### src/rtl/sync_release_dispatcher_pkg.sv
// Shared synchronization types: release message, tile mask/id and the
// dispatcher FSM state.
package sync_release_dispatcher_pkg;
  localparam int TILE_COUNT = 16;
  localparam int TILE_ID_W  = $clog2(TILE_COUNT);

  typedef logic [TILE_COUNT-1:0] tile_mask_t;
  typedef logic [TILE_ID_W-1:0]  tile_id_t;

  typedef struct packed {
    logic [7:0] barrier_id;
    logic [7:0] epoch;
  } sync_release_message_t;

  typedef enum logic {
    SRD_IDLE = 1'b0,
    SRD_SEND = 1'b1
  } sync_rd_state_t;
endpackage

### src/rtl/sync_release_dispatcher_if.sv
// Release-FIFO / NI-injection bundle; master = dispatcher, slave = environment.
interface sync_release_dispatcher_if #(
  parameter int TILE_COUNT = 16
);
  import sync_release_dispatcher_pkg::*;
  localparam int IDW = (TILE_COUNT > 1) ? $clog2(TILE_COUNT) : 1;

  sync_release_message_t  sc_release_mess;
  logic [TILE_COUNT-1:0]  sc_release_dest_valid;
  logic                   sc_release_valid;
  logic                   rd_release_consumed;
  sync_release_message_t  rd_mess;
  logic [IDW-1:0]         rd_dest;
  logic                   rd_valid;
  logic                   ni_available;
  logic                   rd_release_done;
  logic                   rd_empty_mask_err;

  modport master (
    input  sc_release_mess, sc_release_dest_valid, sc_release_valid, ni_available,
    output rd_release_consumed, rd_mess, rd_dest, rd_valid, rd_release_done,
           rd_empty_mask_err
  );

  modport slave (
    output sc_release_mess, sc_release_dest_valid, sc_release_valid, ni_available,
    input  rd_release_consumed, rd_mess, rd_dest, rd_valid, rd_release_done,
           rd_empty_mask_err
  );
endinterface

### src/rtl/sync_release_dispatcher_encoder.sv
// Lowest-set-bit priority encoder; o_idx is 0 when nothing is set.
module sync_lowest_set_encoder #(
  parameter int WIDTH = 16,
  localparam int IW = (WIDTH > 1) ? $clog2(WIDTH) : 1
) (
  input  logic [WIDTH-1:0] i_vec,
  output logic [IW-1:0]    o_idx,
  output logic             o_found
);
  always_comb begin
    o_idx   = '0;
    o_found = 1'b0;
    // Scan downward so the lowest set bit is the last one written.
    for (int i = WIDTH - 1; i >= 0; i--) begin
      if (i_vec[i]) begin
        o_idx   = IW'(i);
        o_found = 1'b1;
      end
    end
  end
endmodule

### src/rtl/sync_release_dispatcher.sv
// Turns each release-FIFO entry into one unicast packet per destination tile,
// walking the mask in ascending order under NI back-pressure.
module sync_release_dispatcher
  import sync_release_dispatcher_pkg::*;
#(
  parameter int TILE_ID    = 0,
  parameter int TILE_COUNT = 16
) (
  input  logic                      clk,
  input  logic                      reset,
  sync_release_dispatcher_if.master bus
);
  localparam int IDW = (TILE_COUNT > 1) ? $clog2(TILE_COUNT) : 1;

  if (TILE_ID < 0 || TILE_COUNT < 2) begin : g_param_chk
    $error("sync_release_dispatcher: bad TILE_ID/TILE_COUNT");
  end

  sync_rd_state_t        r_state, w_state_nxt;
  logic [TILE_COUNT-1:0] r_pend, w_pend_nxt, w_clr;
  sync_release_message_t r_msg, w_msg_nxt;
  logic                  r_err, w_err_nxt;
  logic [IDW-1:0]        w_idx;
  logic                  w_found, w_sending, w_accept, w_last, w_consume;

  sync_lowest_set_encoder #(.WIDTH(TILE_COUNT)) u_enc (
    .i_vec   (r_pend),
    .o_idx   (w_idx),
    .o_found (w_found)
  );

  always_comb begin
    w_clr        = '0;
    w_clr[w_idx] = 1'b1;
    w_sending    = (r_state == SRD_SEND) && w_found;
    w_accept     = w_sending && bus.ni_available;
    w_last       = w_accept && ((r_pend & ~w_clr) == '0);
    // A new entry is taken only when nothing of the current one is left.
    w_consume    = bus.sc_release_valid && !reset &&
                   ((r_state == SRD_IDLE) || w_last);

    w_state_nxt = r_state;
    w_pend_nxt  = r_pend;
    w_msg_nxt   = r_msg;
    w_err_nxt   = r_err;
    if (w_accept) begin
      w_pend_nxt = r_pend & ~w_clr;
      if (w_last) w_state_nxt = SRD_IDLE;
    end
    if (w_consume) begin
      w_pend_nxt = bus.sc_release_dest_valid;
      w_msg_nxt  = bus.sc_release_mess;
      if (bus.sc_release_dest_valid != '0) begin
        w_state_nxt = SRD_SEND;
      end else begin
        w_state_nxt = SRD_IDLE;
        w_err_nxt   = 1'b1;
      end
    end
  end

  always_ff @(posedge clk) begin
    if (reset) begin
      r_state <= SRD_IDLE;
      r_pend  <= '0;
      r_msg   <= '0;
      r_err   <= 1'b0;
    end else begin
      r_state <= w_state_nxt;
      r_pend  <= w_pend_nxt;
      r_msg   <= w_msg_nxt;
      r_err   <= w_err_nxt;
    end
  end

  assign bus.rd_valid            = w_sending;
  assign bus.rd_mess             = r_msg;
  assign bus.rd_dest             = w_idx;
  assign bus.rd_release_consumed = w_consume;
  assign bus.rd_release_done     = w_last && !reset;
  assign bus.rd_empty_mask_err   = r_err;

`ifdef DISPLAY_SYNCH_CORE
  always_ff @(posedge clk) begin
    if (!reset && w_accept)
      $display("tile %0d: release barrier %0d -> tile %0d", TILE_ID, r_msg.barrier_id, w_idx);
  end
`endif
endmodule

### src/flat_wrapper.sv
// flat-port wrapper written by rule: the top's interface ports become plain ports
module sync_release_dispatcher_flat import sync_release_dispatcher_pkg::*;
#(
  parameter int TILE_ID    = 0,
  parameter int TILE_COUNT = 16
)
  (clk, reset, bus_sc_release_mess, bus_sc_release_dest_valid, bus_sc_release_valid, bus_ni_available, bus_rd_release_consumed, bus_rd_mess, bus_rd_dest, bus_rd_valid, bus_rd_release_done, bus_rd_empty_mask_err);
  sync_release_dispatcher_if #(.TILE_COUNT(TILE_COUNT)) bus_i ();
  input  logic clk;
  input  logic reset;
  input wire logic [$bits(bus_i.sc_release_mess)-1:0] bus_sc_release_mess;
  input wire logic [$bits(bus_i.sc_release_dest_valid)-1:0] bus_sc_release_dest_valid;
  input wire logic [$bits(bus_i.sc_release_valid)-1:0] bus_sc_release_valid;
  input wire logic [$bits(bus_i.ni_available)-1:0] bus_ni_available;
  output wire logic [$bits(bus_i.rd_release_consumed)-1:0] bus_rd_release_consumed;
  output wire logic [$bits(bus_i.rd_mess)-1:0] bus_rd_mess;
  output wire logic [$bits(bus_i.rd_dest)-1:0] bus_rd_dest;
  output wire logic [$bits(bus_i.rd_valid)-1:0] bus_rd_valid;
  output wire logic [$bits(bus_i.rd_release_done)-1:0] bus_rd_release_done;
  output wire logic [$bits(bus_i.rd_empty_mask_err)-1:0] bus_rd_empty_mask_err;
  assign bus_i.sc_release_mess = bus_sc_release_mess;
  assign bus_i.sc_release_dest_valid = bus_sc_release_dest_valid;
  assign bus_i.sc_release_valid = bus_sc_release_valid;
  assign bus_i.ni_available = bus_ni_available;
  assign bus_rd_release_consumed = bus_i.rd_release_consumed;
  assign bus_rd_mess = bus_i.rd_mess;
  assign bus_rd_dest = bus_i.rd_dest;
  assign bus_rd_valid = bus_i.rd_valid;
  assign bus_rd_release_done = bus_i.rd_release_done;
  assign bus_rd_empty_mask_err = bus_i.rd_empty_mask_err;
  sync_release_dispatcher #(.TILE_ID(TILE_ID), .TILE_COUNT(TILE_COUNT)) u_core (.clk(clk), .reset(reset), .bus(bus_i));
endmodule
### config.mk
export PLATFORM = asap7
export DESIGN_NAME = sync_release_dispatcher_flat
export DESIGN_NICKNAME = d
export VERILOG_FILES = /design/src/rtl/sync_release_dispatcher_pkg.sv /design/src/rtl/sync_release_dispatcher_if.sv /design/src/rtl/sync_release_dispatcher_encoder.sv /design/src/rtl/sync_release_dispatcher.sv /design/src/flat_wrapper.sv
export SDC_FILE = /design/constraint.sdc
export NUM_CORES = 1
export LEC_CHECK = 0
export BUFFER_PORTS_ARGS = -buffer_cell BUFx2_ASAP7_75t_R
export CAP_MARGIN = 20
export CORE_MARGIN = 1
export CORE_UTILIZATION = 55
export CORNER = WC
export DETAILED_ROUTE_END_ITERATION = 12
export PLACE_DENSITY = 0.93
export SLEW_MARGIN = 20
export SYNTH_ARGS = -nofsm -noshare
export SYNTH_HDL_FRONTEND = slang
export SYNTH_SLANG_ARGS = --single-unit
### constraint.sdc
# times in ps, capacitances in fF
create_clock -name clk -period 900 [get_ports clk]
set_clock_uncertainty 10 [all_clocks]
set_input_delay 225 -clock clk [delete_from_list [all_inputs] [get_ports clk]]
set_output_delay 225 -clock clk [all_outputs]
set_load 5 [all_outputs]
# Word-level counts from Yosys, hierarchy flattened
# Cells that the tools add are included.
# totals
ff_bits	34
elab_cells	66
inputBits	36
# classes
n_reduce_logical	15
bitwise	4
n_lt_le_gt_ge	2
n_mux	40
# ops
cell	count
$mux W4	16
$mux W16	2
$mux W1	21
$and A16 B16 Y16	1
$logic_not A16 Y1	1
$not A16 Y16	1
$reduce_bool A16 Y1	1
$logic_and A1 B1 Y1	7
$lt A4 B5 Y1 const B	1
$demux W1 S4	1
$ge A4 B1 Y1 const B	1
$reduce_and A2 Y1	2
$reduce_bool A2 Y1	2
$not A1 Y1	2
$logic_not A1 Y1	1
$logic_or A1 B1 Y1	1

# Logic depth before layout (Yosys ltp)
# Gate-level depths: netlist (run 1).
# depth
ltp_word	28
depth_mapped	14
depth_no_buf	10

# By module
# From an unflattened synthesis (run 1), not the netlist that was laid out.
# unflattened
cells_unflattened	273
hier_area_um2	32.426
# by_module_without_submodules
module	cells_each	n_inst	area_each_um2
sync_release_dispatcher	237	1	29.379
sync_lowest_set_encoder	36	1	3.047

# Worst setup path before layout (run 1)
# OpenSTA, ideal clock, no wires.
# synth_path
path_kind	register -> output
from	reg u_core.r_pend[13]
to	out bus_rd_release_consumed
t_arrival_ps	606.2
path_slack_ps	58.8
n_path_buf	2
stages_incl_launch_ff	12
cell_sequence	DFFHQNx1 > OA211x2 > OA21x2 > OA21x2 > INVx1 > AND4x1 > OA31x2 > AND4x1 > BUFx6f > OAI21x1 > BUFx6f > INVx1
# synth_between
elab_chain_len	24
elab_cells_between_ends	41
# synth_lines
item	line	source
start: declaration	sync_release_dispatcher.sv:20	logic [TILE_COUNT-1:0] r_pend, w_pend_nxt, w_clr;
start signal: assignment	sync_release_dispatcher.sv:70	r_pend <= w_pend_nxt;
$mux W4 * (14 in a row)	sync_release_dispatcher_encoder.sv:15	if (i_vec[i]) begin
named net bus_rd_dest[0]	flat_wrapper.sv:17	output wire logic [$bits(bus_i.rd_dest)-1:0] bus_rd_dest;
$lt A4 B5 Y1 (not written as such) / $ge A4 B1 Y1 (equally long branches)	sync_release_dispatcher.sv:34	w_clr[w_idx] = 1'b1;
$logic_and A1 B1 Y1 (not written as such)	sync_release_dispatcher.sv:34	
$mux W1 (not written as such)	sync_release_dispatcher.sv:34	
$demux W1 S4 *	sync_release_dispatcher.sv:34	
$not A16 Y16 *	sync_release_dispatcher.sv:37	w_last = w_accept && ((r_pend & ~w_clr) == '0);
$and A16 B16 Y16 *	sync_release_dispatcher.sv:37	
$logic_not A16 Y1 *	sync_release_dispatcher.sv:37	
$logic_and A1 B1 Y1 *	sync_release_dispatcher.sv:37	
$logic_or A1 B1 Y1 *	sync_release_dispatcher.sv:40	((r_state == SRD_IDLE) || w_last);
$logic_and A1 B1 Y1 *	sync_release_dispatcher.sv:39	w_consume = bus.sc_release_valid && !reset &&
end: declaration	flat_wrapper.sv:15	output wire logic [$bits(bus_i.rd_release_consumed)-1:0] bus_rd_release_consumed;
# The timed path passes the listed nets; every way through them passes the cells marked *.

# Worst setup path in the final report (run 1)
# layout_path
from	reg u_core.r_pend[11]
to	out bus_rd_release_consumed
# layout_between
elab_chain_len	22
elab_cells_between_ends	37
# layout_lines
item	line
$mux W4 (12 in a row)	sync_release_dispatcher_encoder.sv:15
$lt A4 B5 Y1 (not written as such) / $ge A4 B1 Y1 (equally long branches)	sync_release_dispatcher.sv:34
$logic_and A1 B1 Y1 (not written as such)	sync_release_dispatcher.sv:34
$mux W1 (not written as such)	sync_release_dispatcher.sv:34
$demux W1 S4	sync_release_dispatcher.sv:34
$not A16 Y16	sync_release_dispatcher.sv:37
$and A16 B16 Y16	sync_release_dispatcher.sv:37
$logic_not A16 Y1	sync_release_dispatcher.sv:37
$logic_and A1 B1 Y1 *	sync_release_dispatcher.sv:37
$logic_or A1 B1 Y1 *	sync_release_dispatcher.sv:40
$logic_and A1 B1 Y1 *	sync_release_dispatcher.sv:39
# Mark *: on every way between the ends. The rest lies on a longest branch, timed or not.

==> results, run 1 <==
- The power density over the cells is roughly 2500 nW/µm².
- In the layout the commonest cells are 79 x BUFx2_ASAP7_75t_R, 37 x OA211x2_ASAP7_75t_R, 34 x INVx1_ASAP7_75t_R.
- Summed over all layers, the global routing overflow is 0.
- Setup repair after global routing left no endpoint under its margin.
- The wire-length estimate of the detail-placed layout is ~540 µm.
- Counting every instance in the synthesized netlist gives around 280.
- The wire length of the first global-routing pass is 1160 µm.
- The class of the most critical hold timing path is reg -> reg.
- Data on the critical path arrives at its endpoint at ~650 ps.
- In this run the worst path has a maximum fanout of 10.
- The die covers 96.5 µm².
- The number of port buffers is 59.
- The register bit total from synthesis is 34.
- The instance area after placement is roughly 38 µm².
- In the final layout, the share of cells above drive strength 1 is 0.530.
- The placeable core region is 58.8 µm².
- The shortest period the worst path allows is approximately 880 ps.
- In this run the critical register-to-register path is launched from u_core.r_pend[11].
- The upper clock frequency limit is about 1100 MHz.
- The critical path endpoint category is an output pin.
- The total number of H-tree levels is 2.
- The ratio of routed vias to standard cells is about 7.3.
- The quantity of hold-fixing buffers added after cts is 0.
- The endpoint identified for the worst register-to-register timing path is u_core.r_pend[10].
- The flow ran to the end, and the final reports show no timing, DRC or antenna violations.
- The vertical die dimension is a little under 10 µm.
- By startpoint and endpoint, the worst setup path is classified as reg -> out.
- The number of max-slew violations in the final report is 0.
- The most numerous cell type found on the critical path is AND4x1_ASAP7_75t_R.
- The total number of placement rows is 28.
- In this run the tightest slew margin relative to its limit is 0.442.
- The critical path goes through AND4x1 > AND4x1 > INVx1 > AND3x1 > OA211x2 > AND4x1 > AND4x1 > OAI21x1 > INVx1 > BUFx2.
- The number of violations of the max-capacitance limit is 0.
- The number of setup violations in the final report is 0.
- In this run, distinct cell masters in the synthesized netlist total 34.
- For this block, the initial DRC count from the detailed router was 30.
- After detailed routing, the wire length on M2 is ~230 µm.
- At the pin with the least slew margin, the transition time is 179 ps.
- The aggregate negative setup slack is 0 ps.
- CTS saw 34 sinks.
- The critical path contains buffers and inverters numbering 3 combined.
- The root buffer cell is BUFx2_ASAP7_75t_R.
- In the detailed route, the total length drawn on M4 is 95 µm.
- The largest individual stage delay along the critical path comes from the cell DFFHQNx1_ASAP7_75t_R.
- The storage element area is roughly 9.9 µm².
- The count of endpoints failing hold in the final timing report is 0.
- Counting along the longest clock path gives a buffer depth of 2.
- The worst IR drop on VDD is between 0.0005 and 0.0006 V.
- The mean instance size in the synthesized netlist is 0.122 µm².
- The main flop type after synthesis is DFFHQNx1_ASAP7_75t_R.
- The pre-CTS setup slack is around 85 ps.
- Synthesis produced a netlist with a net count of around 310.
- In this run the top signal layer used is M5.
- For this run, design rule violations remaining after detail routing come to 0.
- The total CTS buffers is 5.
- The CTS tree is done.
- The count of nets after finishing is roughly 370.
- Fill cells in the final layout number about 310.
- The worst register-to-register path has a depth of 10.
- Data on the critical path is required at its endpoint by roughly 670 ps.
- The leading cell type in the layout, fill and taps excluded is BUFx2_ASAP7_75t_R.
- The post-synthesis async set-or-reset flop share is 0.
- The post-layout utilization of the core is 0.665.
- After detailed placement, the design holds a cell count of between 300 and 400.
- The minimum setup slack among reg-to-reg paths is 181 ps.
- The total number of vias is about 2800.
- For this run, the register share of the synthesized area comes to 0.295.
- Along the worst hold path, the cell count comes to 2.
- The mapped netlist covers 33.7 µm².
- The initial utilization of the core area, before any placement, comes to 0.572.
- Clock latency on the worst-skew pair, taken at its later pin, is about 74 ps.
- The average wire length per cell after detail routing is roughly 1.9 µm.
- The leakage power figure is about 500 nW.
- The count of nets left with antenna violations after detail routing is 0.
- The startpoint of the worst hold path is u_core.bus.rd_empty_mask_err.
- The final routed wirelength across all metal layers is about 730 µm.
- In the final layout, the multi-input gates occupy 19.7 µm².
- Detailed routing placed a total of 366 µm of wire on M3.
- The end point of the most critical hold path is u_core.bus.rd_empty_mask_err.
- The repair_antennas step left the layout with diodes totalling 0.
- Of the available clock period, the critical path in the final layout requires 0.980.
- The area growth from synthesis to layout is 16.2%.
- The die is slightly below 10 µm wide.
- The via count of the first global-routing pass is between 2000 and 3000.
- Pin placement for this block handled 60 I/O pins.
- The delay of the slowest cell on the worst path is about 120 ps.
- The total chip power is about 0.096 mW.
- The summed area of non-filler cells in the final layout is between 30 and 40 µm².
- The worst setup path is launched from a flip-flop.
- Setup slack closes at 18.3 ps.
- The clock-pin slew reported for the worst setup and hold paths after clock tree synthesis is approximately 47 ps.
- The global router's overall resource usage is 0.0906.
- The final estimated routing congestion in global placement is between 0.5 and 0.6.
- The pin count of the biggest net entering global routing is 37.
- The pre-antenna-repair detailed-routing pass consisted of 4 iterations.
- The hold slack is 92.1 ps.
- Among cell families on the critical path, the largest total delay comes from simple AND/OR/NAND/NOR gates.
- The finished layout holds 390 standard cells, fillers aside.
- For this run, the number of Yosys warnings is 1.
-- sequential cells by signal, summed over array words and instances, names as in the netlist --
name and count:
u_core.r_state 1, u_core.r_pend 16, u_core.bus.rd_empty_mask_err 1, u_core.bus.rd_mess 16
-- how the worst max path moves through the flow --
stage,start,endpoint,slack [ps],cells past startpoint
detailed placement,u_core.r_pend[5],bus_rd_release_consumed,85,11
finish,u_core.r_pend[11],bus_rd_release_consumed,18,10
global placement,u_core.r_pend[5],bus_rd_release_consumed,95,11
floorplan,u_core.r_pend[13],bus_rd_release_consumed,59,11
global route,u_core.r_pend[3],bus_rd_release_consumed,1,10
CTS,u_core.r_pend[1],bus_rd_release_consumed,12,11
-- repair_timing --
| action | 4_1_cts | 5_1_grt |
|---|---|---|
| endpoints found under the setup margin | 1 | 1 |
| setup buffers | 0 | 14 |
| resized for setup | 1 | 1 |
-- worst min-delay path, delay by kind of cell (launching register included) --
| kind | cells | cell delay, ps |
|---|---|---|
| compound gates | 1 | 36 |
| flops | 1 | 78 |
| buf+inv | 1 | 16 |
-- metal layers --
metal  global-route usage  vias to the layer above
M1                      -                     1096
M3                  0.184                      233
M7                      0                        -
M5                 0.0343                        0
M6                      0                        0
M2                  0.187                     1476
M4                 0.0345                       43
-- cells in the mapped netlist, types with 6 or more instances --
| library cell | instances | share of area |
|---|---|---|
| AND3x1_ASAP7_75t_R | 7 | 0.018 |
| NAND2x1_ASAP7_75t_R | 8 | 0.021 |
| BUFx2_ASAP7_75t_R | 13 | 0.028 |
| DFFHQNx1_ASAP7_75t_R | 34 | 0.29 |
| AND4x1_ASAP7_75t_R | 11 | 0.033 |
| OA211x2_ASAP7_75t_R | 37 | 0.13 |
| AOI211x1_ASAP7_75t_R | 14 | 0.073 |
| AO21x2_ASAP7_75t_R | 29 | 0.088 |
| AO21x1_ASAP7_75t_R | 17 | 0.044 |
| BUFx6f_ASAP7_75t_R | 6 | 0.026 |
| NOR2x1_ASAP7_75t_R | 20 | 0.052 |
| AND2x2_ASAP7_75t_R | 13 | 0.034 |
| INVx1_ASAP7_75t_R | 34 | 0.044 |
-- kinds of logic (layout without fill, tap and decap cells) --
kind of cell / count (synthesis) / after routing / synth area share
AOI/OAI and AO/OA: 110 / 110 / 0.386
and+or+nand+nor: 70 / 70 / 0.196
buffers and inverters: 60 / 119 / 0.119
adders and majority gates: 1 / 1 / 0.00390
DFF: 34 / 34 / 0.295
-- layout make-up --
class	count	area share
flip-flops and latches	34	0.254
clock buffers	6	0.0123
well taps	56	0.0418
inverters	35	0.0403
multi-input cells	181	0.504
repair buffers	78	0.147
-- power by group --
part	leakage (nW)	switching (mW)	total [mW]	internal, mW
clock network	6.60	0.0109	0.0169	0.00603
registers	93.6	0.00307	0.0416	0.0384
logic	395	0.0199	0.0376	0.0173
total	495	0.0338	0.0961	0.0617
No activity file was read; power rests on OpenSTA's default activity.
==> run 2, diff against run 1 <==
ABC_AREA = 1   (was not set)
CORE_UTILIZATION = 57   (was 55)
GPL_TIMING_DRIVEN = 0   (was not set)
clock period = 940 ps   (was 900 ps; I/O delays follow)
==> results, run 2 <==
- The register area share after synthesis is 0.232.
- The area growth from synthesis to layout is 21.0%.
- The die covers about 110 µm².
- The count of endpoints failing hold in the final timing report was 0.
- The leading cell type in the layout, fill and taps excluded is BUFx2_ASAP7_75t_R.
- The number of port buffers is 59.
- The top cell types in the final layout, fill and taps aside, are 95 x BUFx2_ASAP7_75t_R, 79 x NAND2x1_ASAP7_75t_R, 59 x INVx1_ASAP7_75t_R.
- The aggregate negative setup slack is 0 ps.
- The mean instance size in the synthesized netlist is around 0.12 µm².
- The tree is rooted in a BUFx2_ASAP7_75t_R.
- The average wire length per cell after detail routing is roughly 1.7 µm.
- IR analysis of the VDD net gives a maximum drop of roughly 0.00068 V.
- Static timing analysis puts the maximum clock frequency at approximately 1100 MHz.
- The global router's overall resource usage is 0.0978.
- Buffers inserted during clock tree synthesis total 5.
- For this run, the number of Yosys warnings is 1.
- The number of DRC violations after detailed routing is 0.
- Walking the worst path, the cells encountered are BUFx3 > BUFx2 > AOI21x1 > OAI21x1 > AOI21x1 > OAI21x1 > AOI21x1 > OAI21x1 > OAI21x1 > INVx2 > NOR2x1 > NAND2x1 > BUFx2 > OR4x1 > NOR3x1 > BUFx2.
- The hold slack is 70.3 ps.
- The shortest period the worst path allows is 914 ps.
- At the worst endpoint, the arrival time is 669 ps.
- For this run, the detailed router's first-pass iteration total came to 4.
- TritonCTS built the clock tree.
- The cell count after synthesis is about 370.
- In the synthesized netlist the async set-or-reset flop fraction comes to 0.
- The critical path data required time is around 700 ps.
- In the post-synthesis netlist, the biggest area contributors are DFFHQNx1_ASAP7_75t_R 23%, NAND2x1_ASAP7_75t_R 16%, OAI21x1_ASAP7_75t_R 14%, AOI21x1_ASAP7_75t_R 12%, NAND3x1_ASAP7_75t_R 6.4%.
- The initial cell density of the core is 0.594.
- At the pin with the least slew margin, the transition time is around 140 ps.
- The combined buffer and inverter count along the critical path is 5.
- Once placement completed, the tool counted placed cells totaling just under 500.
- Ranked by instance count, the synthesized netlist is headed by 79 x NAND2x1_ASAP7_75t_R, 60 x INVx1_ASAP7_75t_R, 50 x OAI21x1_ASAP7_75t_R.
- The final routed wirelength across all metal layers is approximately 900 µm.
- The floorplan has 31 rows.
- The critical path endpoint category is an output pin.
- After the flow finishes, the layout carries non-filler instances totaling roughly 530.
- In this run the standard cell core region covers about 72 µm².
- The H-tree was split into 2 levels.
- The largest individual stage delay along the critical path comes from the cell DFFHQNx1_ASAP7_75t_R.
- The count of nets left with antenna violations after detail routing is 0.
- In the detailed route, the total length drawn on M3 is 452 µm.
- For this design the static power due to leakage is 607 nW.
- The total number of vias is approximately 3300.
- The kind of cell with the highest combined delay on the critical path is compound AO/OA/AOI/OAI gates.
- The number of max-slew violations in the final report came to 0.
- The maximum buffer depth of the clock tree is 2.
- In this run, post-CTS hold repair placed 0 buffers.
- The global route total overflow is 0.
- The tightest min-delay check is of the reg -> reg type.
- The number of library cell types mapped by synthesis is 29.
- The via count of the first global-routing pass is 3228.
- Setup violations remaining at the end of the flow were counted as 0.
- Dividing the detail-routed via count by the number of cells gives roughly 6.3.
- Across the run, the number of max-cap violations was 0.
- The delay of the slowest cell on the worst path is slightly above 100 ps.
- The highest net fanout along the worst path is 3.
- The relative max-transition margin is 0.568.
- The detailed-routing wirelength on M2 is 289 µm.
- The run finished with clean final reports.
- The insertion delay to the later sink of the worst-skew pair is 83 ps.
- Detailed placement ended at an HPWL of 702 µm.
- The pin count of the biggest net entering global routing is 13.
- In this run the count of I/O pins placed on the die edge is 60.
- The number of DRC violations after detailed-routing iteration 0 is 58.
- The vertical die dimension is roughly 11 µm.
- The share of the synthesized area in the top cell type is 0.232.
- The floorplan step set the die width to between 10 and 15 µm.
- The synthesized netlist occupies a cell area of about 43 µm².
- Total power for the finished layout comes to 0.115 mW.
- Among all cell types in the netlist, the one instantiated most often is NAND2x1_ASAP7_75t_R.
- Counting flops and latches in the post-synthesis netlist gives 34.
- The critical path is of the reg -> out type.
- Setup repair after global routing left no endpoint under its margin.
- The main flop type after synthesis is DFFHQNx1_ASAP7_75t_R.
- The number of diodes added for antenna fixing is 0.
- The biggest area contributor in the post-synthesis netlist is DFFHQNx1_ASAP7_75t_R.
- The first global-routing pass estimated 1420 µm of wire.
- The number of nets in the synthesized netlist is 403.
- Clock-pin slew was measured on the worst setup and hold paths at 56 ps.
- The number of clock sinks seen by CTS is 34.
- At the end of routability-driven placement, the weighted congestion stood at between 0.5 and 0.6.
- For this run, the post-layout net count is around 500.
- In the detailed route, the total length drawn on M4 is ~110 µm.
- Of the cells placed in the final design, the portion with a size suffix greater than 1 is 0.336.
- The final worst-path cycle share is 0.973.
- In this run the power density over the cells is between 2000 and 2500 nW/µm².
- The worst setup path is launched from a flip-flop.
- The most prevalent standard cell on the critical path is OAI21x1_ASAP7_75t_R.
## run 2: timing repair
action                                  CTS  global route
gates resized for setup                   1             1
setup buffers                            18            13
gates cloned                              0             0
endpoints found under the setup margin    1             1
pin swaps                                 5             7
## run 2: final cells by class
| class | count | area (µm²) |
|---|---|---|
| timing repair buffer | 90 | 6.69 |
| tap | 62 | 1.81 |
| sequential | 34 | 9.91 |
| fill | 318 | 20.2 |
| inverter | 66 | 3.03 |
| clock buffer | 5 | 0.365 |
| clock inverter | 3 | 0.248 |
| buffer | 15 | 1.53 |
| multi-input combinational | 251 | 28.1 |
## run 2: kinds of logic (layout without fill, tap and decap cells)
| kind of cell | Yosys count | after routing | synth area share |
|---|---|---|---|
| buf+inv | 82 | 179 | 0.110 |
| flops | 34 | 34 | 0.232 |
| compound gates | 99 | 99 | 0.270 |
| simple gates | 152 | 152 | 0.388 |
## run 2: final timing paths
check                           slack, ps                      endpoint                         start  cells past startpoint
worst max-delay path                   26           bus_rd_release_done             u_core.r_pend[12]                     16
worst max register to register        199              u_core.r_pend[8]             u_core.r_pend[11]                     18
worst min register to register         70  u_core.bus.rd_empty_mask_err  u_core.bus.rd_empty_mask_err                      1
worst min-delay path                   70  u_core.bus.rd_empty_mask_err  u_core.bus.rd_empty_mask_err                      1
## run 2: where the power goes
group          total [mW]  leakage [nW]  switching (mW)  internal (mW)
combinational      0.0578           507          0.0358         0.0215
clock              0.0187          8.60          0.0131        0.00561
sequential         0.0383          92.0         0.00143         0.0368
## run 2: metrics by stage
step | utilization | worst slack (ps) | instance area [µm²]
CTS | 0.708 | 6.50 | 50.9
finish | 0.719 | 25.6 | 51.7
global route | 0.719 | 3.46 | 51.7
floorplan | - | 41.4 | 42.7
detailed placement | 0.679 | -53.0 | 48.8
global placement | 0.679 | -43.0 | 48.8
## run 2: layer usage
metal / vias to the layer above / share of wire / global-route usage
M5: 0 / 0.032 / 0.0266
M7: - / 0 / 0
M2: 1729 / 0.33 / 0.196
M4: 31 / 0.12 / 0.0397
M1: 1350 / - / -
M6: 0 / 0 / 0
M3: 207 / 0.51 / 0.212
==> run 3, diff against run 2 <==
MAX_ROUTING_LAYER = M5   (was not set)
==> results, run 3 (synthesis results as in run 2) <==
- The number of clock sinks seen by CTS is 34.
- Among cell families on the critical path, the largest total delay comes from compound AO/OA/AOI/OAI gates.
- CTS built an H-tree with a depth of 2.
- The number of violations of the max-capacitance limit is 0.
- The combined buffer and inverter count along the critical path is 5.
- In the global route stage, overall resource usage came out at 0.127.
- The net count of the finished layout is 499.
- The total chip power is around 0.11 mW.
- The cell with the biggest individual delay on the critical path is DFFHQNx1_ASAP7_75t_R.
- Measured along the x axis, the die boundary spans 10.7 µm.
- The power density over the cells is between 2000 and 2500 nW/µm².
- The pre-CTS setup slack is -53.1 ps.
- The number of placed instances, taps included, is between 400 and 500.
- The delay of the slowest cell on the worst path is a little over 100 ps.
- The detailed placement HPWL is around 700 µm.
- The relative max-transition margin is 0.568.
- The root buffer cell is BUFx2_ASAP7_75t_R.
- The number of DRC violations after detailed-routing iteration 0 is between 50 and 60.
- The first global-routing pass estimated ~1400 µm of wire.
- The sequential group share of total power is 0.334.
- Once layout is complete, the cells apart from fillers number ~530.
- In this run the tool buffered the top-level ports with around 60 buffer cells.
- The upper clock frequency limit is 1090 MHz.
- The number of max-slew violations in the final report is 0.
- The via count of the first global-routing pass is between 3000 and 4000.
- After floorplanning, the core was sized to cover roughly 72 µm².
- The switching share of power is 0.438.
- The cell-internal power is between 0.06 and 0.07 mW.
- The fill cell total of the finished layout is between 300 and 400.
- Setup repair after global routing left no endpoint under its margin.
- The top cell types in the final layout, fill and taps aside, are 95 x BUFx2_ASAP7_75t_R, 79 x NAND2x1_ASAP7_75t_R, 59 x INVx1_ASAP7_75t_R.
- The final routed wirelength across all metal layers is roughly 900 µm.
- The number of diodes added for antenna fixing is 0.
- Clock-pin slew was measured on the worst setup and hold paths at ~56 ps.
- The area added between synthesis and finish is 21.0%.
- After detailed routing, the average wire length per cell comes to approximately 1.7 µm.
- The power share of the combinational group is 0.504.
- The total overflow left after global routing is 0.
- STA classifies the critical path endpoint as an output pin.
- In the final layout, flip-flops and latches occupy 9.91 µm².
- The count of endpoints failing hold in the final timing report was 0.
- No sink is reached through more buffers than the 2 on the longest clock path.
- The CTS tree is done.
- The worst hold path belongs to the class reg -> reg.
- After detailed routing, the number of vias per cell comes to 6.24.
- The die outline area is approximately 110 µm².
- Entering global routing, the biggest net connects 13 pins.
- The I/O pin count is 60.
- The vertical die dimension is ~11 µm.
- The footprint of the multi-input gates is ~28 µm².
- For the worst-skew pair, the clock arrives at the later sink with an insertion delay of 82 ps.
- The smallest clock period supported by the final layout is computed as between 900 and 1000 ps.
- The number of setup violations in the final report is 0.
- The run finished with clean final reports.
- The power dissipated by switching net loads is between 0.05 and 0.06 mW.
- The worst endpoint data arrival time is roughly 670 ps.
- The total CTS buffers is 5.
- The critical path goes through BUFx3 > BUFx2 > AOI21x1 > OAI21x1 > AOI21x1 > OAI21x1 > AOI21x1 > OAI21x1 > OAI21x1 > INVx2 > NOR2x1 > NAND2x1 > BUFx2 > OR4x1 > NOR3x1 > BUFx2.
- The type of the setup path with the least slack is reg -> out.
- The clock share of power is 0.162.
- The quantity of hold-fixing buffers added after cts is 0.
- For this configuration, the core starts out at a cell density of 0.594.
- Data on the critical path is required at its endpoint by roughly 700 ps.
- The count of nets left with antenna violations after detail routing is 0.
- Of the cells placed in the final design, the portion with a size suffix greater than 1 is 0.336.
- The worst-case setup margin in the final layout is 26.7 ps.
- For this design the static power due to leakage is 607 nW.
- The kind of launch point of the worst setup path is a flip-flop.
- The highest net fanout along the worst path is 3.
- The number of search-and-repair iterations in the first detailed-routing pass is 4.
- The total number of placement rows is 31.
- The final estimated routing congestion in global placement is ~0.66.
- In the routed design, unresolved DRC markers number 0.
- For this block, the via count after detailed routing is 3282.
- The leading cell type in the layout, fill and taps excluded is BUFx2_ASAP7_75t_R.
- Dividing the final minimum period by the clock period gives 0.972.
- The worst IR drop on VDD is approximately 0.00068 V.
- The slew at the pin closest to its max-slew limit is 138 ps.
- The most prevalent standard cell on the critical path is OAI21x1_ASAP7_75t_R.
-- run 3: cell counts in the layout (fill, tap and decap cells not counted) --
No cell type changed its count.
-- run 3: cell type report --
| type | instances | area share |
|---|---|---|
| multi-input cells | 251 | 0.544 |
| inverters | 66 | 0.0587 |
| clock buffers | 5 | 0.00705 |
| plain buffers | 15 | 0.0296 |
| well taps | 62 | 0.0350 |
| repair buffers | 90 | 0.129 |
| flip-flops and latches | 34 | 0.192 |
| clock inverters | 3 | 0.00479 |
-- run 3: routing by layer --
layer  GRT usage  share of wire  vias up  routed length, µm
M1             -              -     1350                  -
M2         0.198           0.34     1710                300
M3         0.212           0.52      191                453
M4        0.0343           0.11       31                 93
M5        0.0285          0.035        0                 31
M6             -              0        0                  0
M7             -              0        -                  0
-- run 3: through the flow --
step                hold WS [ps]  cell area (µm²)  utilization  setup TNS (ps)
floorplan                   66.5             42.7            -               0
global placement            69.3             48.8        0.679           -43.1
detailed placement          72.0             48.8        0.679           -53.1
CTS                         71.7             50.9        0.708               0
global route                73.4             51.7        0.719               0
finish                      70.9             51.7        0.719               0
-- run 3: worst paths after layout --
kind | slack, ps | endpoint | cells after the start | startpoint
worst max-delay path | 27 | bus_rd_release_done | 16 | u_core.r_pend[12]
worst min-delay path | 71 | u_core.bus.rd_empty_mask_err | 1 | u_core.bus.rd_empty_mask_err
worst max register to register | 197 | u_core.r_pend[8] | 17 | u_core.r_pend[13]
worst min register to register | 71 | u_core.bus.rd_empty_mask_err | 1 | u_core.bus.rd_empty_mask_err
-- run 3: timing repair --
| item | in CTS | in global routing |
|---|---|---|
| endpoints found under the setup margin | 1 | 1 |
| cloned | 0 | 0 |
| resized for setup | 1 | 1 |
| setup buffers | 18 | 13 |
| pin swaps | 5 | 7 |
-- run 3: power groups by stage --
stage / logic, mW / registers [mW] / clock network, mW
global route: 0.0602 / 0.0384 / 0.0198
CTS: 0.0565 / 0.0384 / 0.0187
detailed placement: 0.0542 / 0.0404 / 0
floorplan: 0.0452 / 0.0401 / 0
global placement: 0.0535 / 0.0404 / 0
finish: 0.0578 / 0.0383 / 0.0186
-- run 3: worst reg2reg max path, stage delays in order (launching register included) --
cell and delay (ps):
DFFHQNx1_ASAP7_75t_R 103, AND2x2_ASAP7_75t_R 47, AO21x1_ASAP7_75t_R 34, AO21x1_ASAP7_75t_R 36, NAND2x1_ASAP7_75t_R 19, AOI21x1_ASAP7_75t_R 18, BUFx6f_ASAP7_75t_R 34, INVx4_ASAP7_75t_R 20
NOR3x2_ASAP7_75t_R 29, AOI21x1_ASAP7_75t_R 35, BUFx2_ASAP7_75t_R 41, NOR3x1_ASAP7_75t_R 25, NAND3x1_ASAP7_75t_R 32, OAI21x1_ASAP7_75t_R 52, AOI21x1_ASAP7_75t_R 81, BUFx6f_ASAP7_75t_R 61
NAND2x1_ASAP7_75t_R 25, AOI21x1_ASAP7_75t_R 18
